$ cat config.mk
export PLATFORM = ihp-sg13g2
export DESIGN_NAME = sdcard_block_reader
export DESIGN_NICKNAME = d
export VERILOG_FILES = /design/src/rtl/sdcard_block_reader.sv
export SDC_FILE = /design/constraint.sdc
export NUM_CORES = 1
export LEC_CHECK = 0
export BUFFER_PORTS_ARGS = -buffer_cell sg13g2_buf_4
export CAP_MARGIN = 20
export CORE_MARGIN = 20
export CORE_UTILIZATION = 52
export CTS_BUF_LIST = sg13g2_buf_4 sg13g2_buf_8 sg13g2_buf_16
export CTS_CLUSTER_SIZE = 7
export DETAILED_ROUTE_END_ITERATION = 8
export MAX_ROUTING_LAYER = Metal4
export PLACE_DENSITY = 0.86
export SLEW_MARGIN = 20
export SYNTH_ARGS = -nofsm -noshare
export SYNTH_HDL_FRONTEND = slang
export SYNTH_SLANG_ARGS = --single-unit
$ cat constraint.sdc
create_clock -name clk -period 1.2 [get_ports clk]
set_input_delay 0.18 -clock clk [delete_from_list [all_inputs] [get_ports clk]]
set_output_delay 0.18 -clock clk [all_outputs]
set_load 0.01 [all_outputs]
$ cat src/rtl/sdcard_block_reader.sv
// CMD17 single-sector read sequencer: masters the SD register port byte-by-byte
// and streams the 512 data bytes into a sector buffer.
module sdcard_block_reader #(
  parameter int R1_TIMEOUT    = 8,
  parameter int TOKEN_TIMEOUT = 4096
) (
  input  logic        clk,
  input  logic        rst,
  input  logic        start,
  input  logic [31:0] lba,
  input  logic        high_capacity,
  output logic        busy,
  output logic        done,
  output logic [1:0]  error,
  output logic [7:0]  status,
  output logic        sd_cs_n,
  output logic [1:0]  if_a,
  output logic [7:0]  if_d_out,
  input  logic [7:0]  if_d_in,
  output logic        if_cs,
  output logic        if_we,
  output logic        if_oe,
  output logic [8:0]  buf_a,
  output logic [7:0]  buf_d,
  output logic        buf_we
);
  typedef enum logic [2:0] {S_IDLE, S_SETUP, S_WR, S_POLL, S_RD, S_DONE} state_t;
  typedef enum logic [2:0] {P_PRE, P_CMD, P_R1, P_TOKEN, P_DATA, P_CRC, P_FIN} phase_t;

  localparam logic [15:0] R1_LAST  = 16'(R1_TIMEOUT - 1);
  localparam logic [15:0] TOK_LAST = 16'(TOKEN_TIMEOUT - 1);

  state_t      r_state;
  phase_t      r_phase;
  logic [15:0] r_cnt;
  logic [47:0] r_cmd;
  logic        r_busy, r_done, r_cs_n;
  logic [1:0]  r_error, r_if_a;
  logic [7:0]  r_status, r_if_d_out;
  logic        r_if_cs, r_if_we, r_if_oe, r_buf_we;
  logic [8:0]  r_buf_a;

  phase_t      w_ph_n;
  logic [7:0]  w_tx_n, w_stat_n;
  logic [15:0] w_cnt_n;
  logic [1:0]  w_err_n;
  logic        w_end;

  // Decision taken at the end of each byte transfer, using the byte just read.
  always_comb begin
    w_ph_n   = r_phase;
    w_tx_n   = 8'hFF;
    w_cnt_n  = r_cnt + 16'd1;
    w_err_n  = r_error;
    w_stat_n = r_status;
    w_end    = 1'b0;
    case (r_phase)
      P_PRE: begin w_ph_n = P_CMD; w_tx_n = r_cmd[47:40]; w_cnt_n = '0; end
      P_CMD:
        if (r_cnt == 16'd5) begin w_ph_n = P_R1; w_cnt_n = '0; end
        else w_tx_n = r_cmd[39:32];
      P_R1:
        if (if_d_in[7]) begin
          if (r_cnt == R1_LAST) begin w_ph_n = P_FIN; w_err_n = 2'b11; end
        end else begin
          w_stat_n = if_d_in;
          w_cnt_n  = '0;
          if (if_d_in != 8'h00) begin w_ph_n = P_FIN; w_err_n = 2'b01; end
          else w_ph_n = P_TOKEN;
        end
      P_TOKEN:
        if (if_d_in == 8'hFE) begin w_ph_n = P_DATA; w_cnt_n = '0; end
        else if (if_d_in == 8'hFF) begin
          if (r_cnt == TOK_LAST) begin w_ph_n = P_FIN; w_err_n = 2'b11; end
        end else begin
          w_stat_n = if_d_in; w_ph_n = P_FIN; w_err_n = 2'b10;
        end
      P_DATA: if (r_cnt == 16'd511) begin w_ph_n = P_CRC; w_cnt_n = '0; end
      P_CRC:  if (r_cnt == 16'd1) w_ph_n = P_FIN;
      default: w_end = 1'b1;
    endcase
  end

  always_ff @(posedge clk) begin
    if (rst) begin
      r_state <= S_IDLE;  r_phase <= P_PRE;  r_cnt <= '0;  r_cmd <= '0;
      r_busy <= 1'b0;  r_done <= 1'b0;  r_error <= '0;  r_status <= '0;
      r_cs_n <= 1'b1;  r_if_a <= '0;  r_if_d_out <= '0;
      r_if_cs <= 1'b0;  r_if_we <= 1'b0;  r_if_oe <= 1'b0;
      r_buf_a <= '0;  r_buf_we <= 1'b0;
    end else begin
      r_done   <= 1'b0;
      r_buf_we <= 1'b0;
      case (r_state)
        S_IDLE:
          if (start) begin
            r_busy   <= 1'b1;
            r_error  <= '0;
            r_status <= '0;
            r_cmd    <= {8'h51, (high_capacity ? lba : {lba[22:0], 9'd0}), 8'h95};
            r_phase  <= P_PRE;
            r_cnt    <= '0;
            r_state  <= S_SETUP;
            r_if_cs  <= 1'b1;  r_if_we <= 1'b1;  r_if_a <= 2'd0;  r_if_d_out <= 8'h08;
          end
        S_SETUP: begin r_state <= S_WR; r_if_a <= 2'd1; r_if_d_out <= 8'hFF; end
        S_WR:    begin r_state <= S_POLL; r_if_we <= 1'b0; r_if_oe <= 1'b1; r_if_a <= 2'd0; end
        S_POLL:
          if (if_d_in[7]) begin
            r_state <= S_RD;
            r_if_a  <= 2'd1;
            if (r_phase == P_DATA) begin r_buf_we <= 1'b1; r_buf_a <= r_cnt[8:0]; end
          end
        S_RD: begin
          r_phase  <= w_ph_n;
          r_cnt    <= w_cnt_n;
          r_error  <= w_err_n;
          r_status <= w_stat_n;
          if (r_phase == P_CMD) r_cmd <= {r_cmd[39:0], 8'h00};
          if (r_phase == P_PRE) r_cs_n <= 1'b0;
          // CS is released before the trailing byte so the card sees clocks with CS high
          if (w_ph_n == P_FIN && r_phase != P_FIN) r_cs_n <= 1'b1;
          if (w_end) begin
            r_state <= S_DONE;  r_done <= 1'b1;
            r_if_cs <= 1'b0;  r_if_oe <= 1'b0;  r_if_a <= '0;  r_if_d_out <= '0;
          end else begin
            r_state <= S_WR;
            r_if_we <= 1'b1;  r_if_oe <= 1'b0;  r_if_a <= 2'd1;  r_if_d_out <= w_tx_n;
          end
        end
        S_DONE:  begin r_busy <= 1'b0; r_state <= S_IDLE; end
        default: r_state <= S_IDLE;
      endcase
    end
  end

  assign busy     = r_busy;
  assign done     = r_done;
  assign error    = r_error;
  assign status   = r_status;
  assign sd_cs_n  = r_cs_n;
  assign if_a     = r_if_a;
  assign if_d_out = r_if_d_out;
  assign if_cs    = r_if_cs;
  assign if_we    = r_if_we;
  assign if_oe    = r_if_oe;
  assign buf_a    = r_buf_a;
  assign buf_we   = r_buf_we;
  // Read data goes straight through in the capture cycle
  assign buf_d    = r_buf_we ? if_d_in : 8'h00;
endmodule

==> metrics.cfg, run 1 <==
[outcome]
status=finished, violations left
violations=fanout limit, setup timing

[placed_design]
gp_congestion=0.6333
port_buffers=86
dpl_cell_area_sq_um=12530
dp_hpwl_microns=17900

[global_routing]
antenna_found_initial=0
grt_overflow=0
grt_pass1_vias=5813
grt_util_metal4_pct=0.7452
grt_util_metal3_pct=13.66
grt_max_degree=17
grt_usage_pct=14.29
grt-busiest-layer=Metal2
gr-usage-metal2_pct=28.66
grt_pass1_wl_microns=37870

[route]
first_iter_violations=732
route.detailed.drc=0
first_pass_iters=5
via_per_inst=6.530
num_vias=6674
wirelength_microns=30290
drtAntennaViolNets=0
wl_per_cell_microns=29.64

[setup_path]
critPathLaunchType=flop
crit_fanout=2
required_ps=1530
r2r_start=r_cnt[12]$_SDFFE_PP0P_
criticalPathCategory=flop to flop
critPathCaptureType=flop
r2r_end=r_phase[1]$_SDFFE_PP0P_
rrSetupSlack_ps=-300
rr_worst_depth=8
cp_data_arrival_time_ps=1840

[yosys]
synth_cell_types=36
yosysTopAreaCellShare_pct=47.90
synth_area_leaders=dfrbpq_1, nand2_1, a21oi_1
avgSynthCellArea_sq_um=14.85
syn_area_sq_um=10020
synthFlopType=dfrbpq_1
synthCells=675
yosysWarnings=1
yosys.area.top_type=dfrbpq_1
seq_area_frac_synth_pct=47.90
ys_ff_latch=98

[sta]
drv_slew=0
fin_tns_setup_ps=-8278
rsz0062_at_grt=yes
min_period_ps=1504
hold_viol=0
fin_skew_ps=12.84
setup_viol=77
clock.fmax_mhz=665.0
fin_ws_ps=-303.7
worst_slew_pin_slew_ps=340.6
slew_headroom_pct=86.42
drv_fanout=1
fin_crit_sh_pct=125.3

[floorplanning]
pin_count=88
fp.dieArea_sq_um=31980
fp.dieH_microns=178.8
start_util_pct=53.28
rows=36
core_area_sq_um=18810
die-width_microns=178.8
tap_cells=0

[power]
clkPwrFrac_pct=35.6
power.internal_mw=7.144
seqPwrFrac_pct=52.8
p_switching_mw=1.669
switching_share_pct=18.94
p_comb_share_pct=11.5
p_leak_nw=400.8
ir_drop_mv=11.92
power_mw=8.814
power.density_nw_per_um2=601.5

[clock_tree]
clock_path_buffers=2
clk_pin_slew_ps=40
clkSinkCount=98
cts_buffers=17
htree_levels=4
cts_root_buf=buf_4
clock_latency_ps=470
tritoncts=built

[hold_path]
hold_start=lba[9]
holdPathEnd=r_cmd[17]$_SDFFE_PP0P_
timing.hold.worst.class=input port to flop
holdPathStages=5

[layout]
final_util_pct=77.90
layout-drive-gt1-share_pct=24.17
seqCellArea_sq_um=4812
layout_common_cells=buf_1, nand2_1, tiehi
area_growth_pct=46.22
fillCellCount=682
multi_input_area_sq_um=4824
design_area_sq_um=14650
n_antenna_cell=0
final_common_cell=buf_1
fin_nets=1054

[job]
drv_cap=0

cell usage after synthesis, types with 4 or more instances:
master	n
a21o_1	4
nor4_1	6
dfrbpq_1	98
buf_1	30
buf_4	5
nand2b_1	11
a22oi_1	9
inv_1	26
xnor2_1	6
a221oi_1	18
a21oi_1	82
nand2_1	126
buf_8	4
nand4_1	4
xor2_1	10
buf_2	20
nor2_1	42
nand3_1	20
and2_1	20
o21ai_1	58
and3_1	4
nor2b_1	35
mux2_1	4
or2_1	4
nor3_1	13
cell type report:
type | instances | share of cell area, %
Multi-Input combinational cell | 490 | 32.92
Sequential cell | 98 | 32.83
Timing Repair Buffer | 278 | 22.79
Clock buffer | 17 | 5.051
Tie cell | 99 | 4.903
Inverter | 26 | 0.9781
Clock inverter | 14 | 0.5200
power groups by stage:
stage | clock [mW] | sequential (mW) | combinational, mW
after floorplan | 0 | 4.69 | 0.433
after global placement | 0 | 4.69 | 0.703
after detailed placement | 0 | 4.70 | 0.732
after CTS | 3.12 | 4.65 | 0.815
after global routing | 3.30 | 4.66 | 1.08
final | 3.14 | 4.66 | 1.02
layer usage:
layer	up-vias	routed length, microns
Metal1	2941	-
Metal4	0	4705
Metal2	3099	14750
Metal5	-	0
Metal3	634	10830
per-stage QoR:
step / setup slack (ps) / hold WS (ps) / cells
2_1_floorplan: -61.15 / 273.1 / 772
3_3_place_gp: -82.23 / 275.8 / 933
3_5_place_dp: -154.0 / 281.9 / 933
4_1_cts: -143.1 / 21.46 / 997
5_1_grt: -350.8 / 37.59 / 1022
6_report: -303.7 / 39.66 / 1022
worst max-delay path by stage:
stage	from	end	slack [ps]	cells past startpoint
3_3_place_gp	r_cnt[5]$_SDFFE_PP0P_	if_d_out[6]$_SDFFE_PP0P_	-80	7
5_1_grt	r_cnt[12]$_SDFFE_PP0P_	r_phase[1]$_SDFFE_PP0P_	-350	8
2_1_floorplan	r_cnt[6]$_SDFFE_PP0P_	sd_cs_n$_SDFFE_PP1P_	-60	7
4_1_cts	r_cnt[12]$_SDFFE_PP0P_	if_d_out[4]$_SDFFE_PP0P_	-140	7
3_5_place_dp	r_cnt[5]$_SDFFE_PP0P_	if_d_out[4]$_SDFFE_PP0P_	-150	7
6_report	r_cnt[12]$_SDFFE_PP0P_	r_phase[1]$_SDFFE_PP0P_	-300	8
flip-flops by register name, summed over array words and instances, names as in the netlist:
signal	cells
if_cs	1
r_cmd	41
r_state	3
r_phase	3
done	1
if_a	1
sd_cs_n	1
error	2
busy	1
if_oe	1
status	8
buf_a	9
buf_we	1
r_cnt	16
if_d_out	8
if_we	1
cell families after synthesis:
group / after synthesis / share of synthesized area (%)
buffers and inverters: 85 / 7.060
xor gates and xnor gates: 16 / 2.317
muxes: 4 / 0.7241
AOI/OAI and AO/OA: 171 / 16.76
DFF: 98 / 47.90
and+or+nand+nor: 299 / 25.09
other: 2 / 0.1448
what timing repair did:
action,4_1_cts,5_1_grt
endpoints found under the setup margin,84,95
gates resized for setup,49,90
endpoints found under the hold margin,17,0
hold buffers,16,0
pin swaps,49,65
setup buffers,18,25
worst max-delay path, cell delays in order (launching register included):
cell	delay, ps
dfrbpq_1	180
or4_2	260
nor4_2	190
buf_1	140
and3_1	150
a22oi_1	110
buf_1	90
o21ai_1	90
nor2b_1	150
Power figures use the tool's default switching activity.
==> run 2: changes to the inputs <==
==> constraint.sdc (replaced) <==
create_clock -name clk -period 1.2 [get_ports clk]
set_input_delay 0.12 -clock clk [delete_from_list [all_inputs] [get_ports clk]]
set_output_delay 0.12 -clock clk [all_outputs]
set_load 0.01 [all_outputs]
==> metrics.cfg, run 2 (synthesis results as in run 1) <==
[sta]
hold_viol=0
drv_slew=0
fin_skew_ps=3.415
worst_slew_pin_slew_ps=340.6
rsz0062_at_grt=yes
hold_slack_ps=12.55
slew_headroom_pct=86.42
fin_ws_ps=-294.9
setup_viol=82
drv_fanout=1
clock.fmax_mhz=669.0
fin_crit_sh_pct=124.6
min_period_ps=1495

[hold_path]
holdPathStages=5
hold_start=lba[18]
holdPathEnd=r_cmd[26]$_SDFFE_PP0P_
timing.hold.worst.class=input port to flop

[placed_design]
port_buffers=86
gp_congestion=0.6163
dp_slack_ps=-129.9
dp_hpwl_microns=17340

[global_routing]
grt_overflow=0
antenna_found_initial=0
grt_usage_pct=15.63
grt_pass1_vias=6124
grt_pass1_wl_microns=41220
grt_max_degree=17

[setup_path]
crit_fanout=3
r2r_start=r_cnt[12]$_SDFFE_PP0P_
rrSetupSlack_ps=-290
criticalPathCategory=flop to flop
cp_data_arrival_time_ps=1840
rr_worst_depth=7
critPathCaptureType=flop
startpoint=r_cnt[12]$_SDFFE_PP0P_
required_ps=1550
r2r_end=r_phase[1]$_SDFFE_PP0P_
critPathLaunchType=flop

[power]
p_comb_share_pct=13.7
power.internal_mw=7.276
switching_share_pct=20.14
seqPwrFrac_pct=51.2
power.density_nw_per_um2=596.9
p_switching_mw=1.835
clkPwrFrac_pct=35.0
ir_drop_mv=12.21
p_leak_nw=390.8

[floorplanning]
die-width_microns=178.8
rows=36
pin_count=88
start_util_pct=53.28
core_area_sq_um=18810
tap_cells=0
fp.dieArea_sq_um=31980
fp.dieH_microns=178.8

[clock_tree]
clock_path_buffers=2
clock_latency_ps=470
tritoncts=built
cts_buffers=17
cts_root_buf=buf_4
clk_pin_slew_ps=40
htree_levels=4
clkSinkCount=98

[layout]
area_growth_pct=52.30
n_antenna_cell=0
final_util_pct=81.14
largest_register_ffs=41
final_common_cell=buf_1
fin_nets=1067
largest_register=r_cmd
layout-drive-gt1-share_pct=27.15
layout_common_cells=buf_1, buf_4, tiehi

[route]
first_pass_iters=7
num_vias=7079
route.detailed.drc=0
drtAntennaViolNets=0
wirelength_microns=34280
wl_per_cell_microns=33.12
via_per_inst=6.840
first_iter_violations=992

[outcome]
status=finished, violations left
violations=fanout limit, setup timing

[job]
drv_cap=0

## run 2: changes by cell type in the layout (fill, tap and decap cells not counted), moves of 6 or more
| cell | change |
|---|---|
| dlygate4sd3_1 | +20 |
| nand2_2 | +14 |
| buf_1 | -16 |
| buf_8 | +11 |
| buf_2 | -8 |
| a21oi_2 | +14 |
| buf_4 | +6 |
| nand2_1 | -14 |
| a21oi_1 | -14 |
## run 2: worst max path at each step
| stage | to | cells past startpoint |
|---|---|---|
| detailed placement | if_d_out[6]$_SDFFE_PP0P_ | 7 |
| floorplan | sd_cs_n$_SDFFE_PP1P_ | 7 |
| finish | r_phase[1]$_SDFFE_PP0P_ | 7 |
| global route | sd_cs_n$_SDFFE_PP1P_ | 8 |
| global placement | if_d_out[4]$_SDFFE_PP0P_ | 7 |
| CTS | if_d_out[6]$_SDFFE_PP0P_ | 7 |
## run 2: per-layer routing
| metal | part of all wire [%] | vias to the layer above | GRT usage [%] | wire length (microns) |
|---|---|---|---|---|
| Metal1 | - | 2968 | - | - |
| Metal2 | 45 | 3271 | 30.38 | 15590 |
| Metal3 | 36 | 840 | 14.82 | 12500 |
| Metal4 | 18 | 0 | 1.935 | 6188 |
| Metal5 | 0 | - | - | 0 |
## run 2: area by class of cell
type                       instances  area [sq um]
clock buffer                      17         740.3
clock inverter                    14         76.20
fill                             580          3547
inverter                          26         141.5
multi-input combinational        490          4957
sequential                        98          4806
tie                               99         718.5
timing repair buffer             291          3825
## run 2: per-stage QoR
step                cells  power, mW  setup TNS [ps]  area [sq um]
floorplan             772      5.120          -341.5         10730
global placement      930      5.402           -1761         12500
detailed placement    930      5.437           -4056         12500
CTS                  1013      8.673           -1982         14310
global route         1035      9.299          -16100         15260
finish               1035      9.112          -12510         15260
## run 2: timing repair
item,in CTS,in global routing
setup buffers,20,25
pin swaps,44,77
setup endpoints to repair,74,99
cloned,0,0
hold buffers,34,2
endpoints found under the hold margin,39,2
gates resized for setup,56,132
## run 2: critical path, cell delays in order (launching register included)
cell	delay (ps)
dfrbpq_1	190
or4_2	260
nor4_2	240
and3_1	200
a22oi_1	120
buf_1	90
o21ai_1	130
nor2b_2	140
## run 2: power by group through the flow
stage          Combinational, mW  Sequential, mW  Clock (mW)
3_3_place_gp               0.710            4.69           0
4_1_cts                    0.894            4.65        3.13
3_5_place_dp               0.739            4.70           0
6_report                    1.25            4.67        3.19
5_1_grt                     1.30            4.67        3.32
2_1_floorplan              0.433            4.69           0
==> run 3: changes to the inputs <==
BUFFER_PORTS_ARGS = not set   (was -buffer_cell sg13g2_buf_4)
CORE_UTILIZATION = 29   (was 52)
DONT_BUFFER_PORTS = 1   (was not set)
HOLD_SLACK_MARGIN = 0.06   (was not set)
PLACE_DENSITY = 0.53   (was 0.86)
==> metrics.cfg, run 3 (synthesis results as in run 1) <==
[hold_path]
hold_start=start
timing.hold.worst.class=input port to flop

[floorplanning]
start_util_pct=29.81
pin_count=88
tap_cells=0
core_area_sq_um=33620
rows=48
fp.dieArea_sq_um=51030
die-width_microns=225.9
fp.dieH_microns=225.9

[setup_path]
max_stage_delay_ps=260
path_cells=or4_2 -> nor4_2 -> nand3_1 -> o21ai_1 -> buf_4 -> a21oi_1 -> o21ai_1
criticalPathCategory=flop to flop
startpoint=r_cnt[6]$_SDFFE_PP0P_
r2r_start=r_cnt[6]$_SDFFE_PP0P_
cp_slowest_cell=or4_2
crit_fanout=7
required_ps=1380
crit_top_cell=o21ai_1
critPathCaptureType=flop
cp_data_arrival_time_ps=1550
critPathLaunchType=flop

[clock_tree]
clock_latency_ps=310
clk_pin_slew_ps=30
clkSinkCount=98
cts_buffers=17
tritoncts=built
cts_root_buf=buf_8
clock_path_buffers=2
htree_levels=4

[sta]
drv_fanout=2
worst_slew_pin_slew_ps=253.4
fin_ws_ps=-170.0
setup_viol=39
fin_skew_ps=12.18
drv_slew=0
min_period_ps=1370
hold_slack_ps=51.55
fin_crit_sh_pct=114.2
hold_viol=0
slew_headroom_pct=89.89
clock.fmax_mhz=730.0
rsz0062_at_grt=yes

[global_routing]
grt-busiest-layer=Metal2
grt_util_metal4_pct=0
antenna_found_initial=0
grt_pass1_wl_microns=33390
grt_overflow=0
grt_util_metal3_pct=8.904
grt_pass1_vias=5148
grt_usage_pct=7.912
grt_max_degree=74
gr-usage-metal2_pct=14.55

[layout]
layout-drive-gt1-share_pct=19.02
fin_nets=947
largest_register=r_cmd
n_antenna_cell=0
largest_register_ffs=41
area_growth_pct=34.83
layout_common_cells=tiehi, buf_1, dfrbpq_1
final_common_cell=tiehi

[placed_design]
dp_slack_ps=-201.0
gp_congestion=0.5943
port_buffers=0
dp_hpwl_microns=16130

[power]
power_mw=8.595
ir_drop_mv=11.78
p_leak_nw=1330
power.density_nw_per_um2=636.1

[outcome]
violations=fanout limit, setup timing
status=finished, violations left

[job]
drv_cap=0

[route]
first_pass_iters=4
via_per_inst=5.511
num_vias=5043
first_iter_violations=241
wl_per_cell_microns=24.38
wirelength_microns=22300
drtAntennaViolNets=0
route.detailed.drc=0

## run 3: changes by cell type in the layout (fill, tap and decap cells not counted), sizes merged
| cell | previous run | this run |
|---|---|---|
| buf | 272 | 167 |
| dlygate4sd3 | 36 | 21 |
## run 3: timing repair
| item | 4_1_cts | 5_1_grt |
|---|---|---|
| pin swaps | 30 | 57 |
| hold buffers | 18 | 4 |
| setup buffers | 19 | 24 |
| resized for setup | 36 | 118 |
| endpoints found under the setup margin | 70 | 88 |
| endpoints found under the hold margin | 76 | 64 |
| gates cloned | 0 | 0 |
## run 3: final cells by class
type / instances / area (sq um)
Fill cell: 2141 / 20100
Multi-Input combinational cell: 490 / 4883
Sequential cell: 98 / 4812
Timing Repair Buffer: 171 / 2134
Clock buffer: 17 / 749.3
Tie cell: 99 / 718.5
Inverter: 26 / 141.5
Clock inverter: 14 / 76.20
## run 3: path summary, 6_finish.rpt
kind,to,slack [ps],depth (start not counted)
min,busy$_SDFFE_PP0P_,50,3
max reg2reg,if_d_out[1]$_SDFFE_PP0P_,-170,7
min reg2reg,r_cmd[9]$_SDFFE_PP0P_,300,2
max,if_d_out[1]$_SDFFE_PP0P_,-170,7
## run 3: critical path, delay by kind of cell, from the launching register on
| kind | cells | cell delay (ps) |
|---|---|---|
| flip-flops | 1 | 190 |
| AND/OR/NAND/NOR | 3 | 600 |
| AO/OA/AOI/OAI | 3 | 300 |
| buffers and inverters | 1 | 160 |
## run 3: stage by stage
stage | std cells | setup TNS [ps] | area (sq um) | utilization [%]
global route | 915 | -9386 | 13510 | 40.20
detailed placement | 824 | -4151 | 11190 | 33.29
floorplan | 772 | -341.5 | 10730 | -
finish | 915 | -2536 | 13510 | 40.20
global placement | 824 | -3769 | 11190 | 33.29
CTS | 891 | -2057 | 12580 | 37.43
## run 3: report_power, final
part           internal, mW  switching, mW
Combinational         0.416          0.426
Sequential             4.60         0.0695
Clock                  2.03           1.05
Total                  7.05           1.54
## run 3: routing by layer
metal / vias up / wire length [microns]
Metal1: 2718 / -
Metal2: 2242 / 12390
Metal3: 83 / 9392
Metal4: 0 / 518
Metal5: - / 0
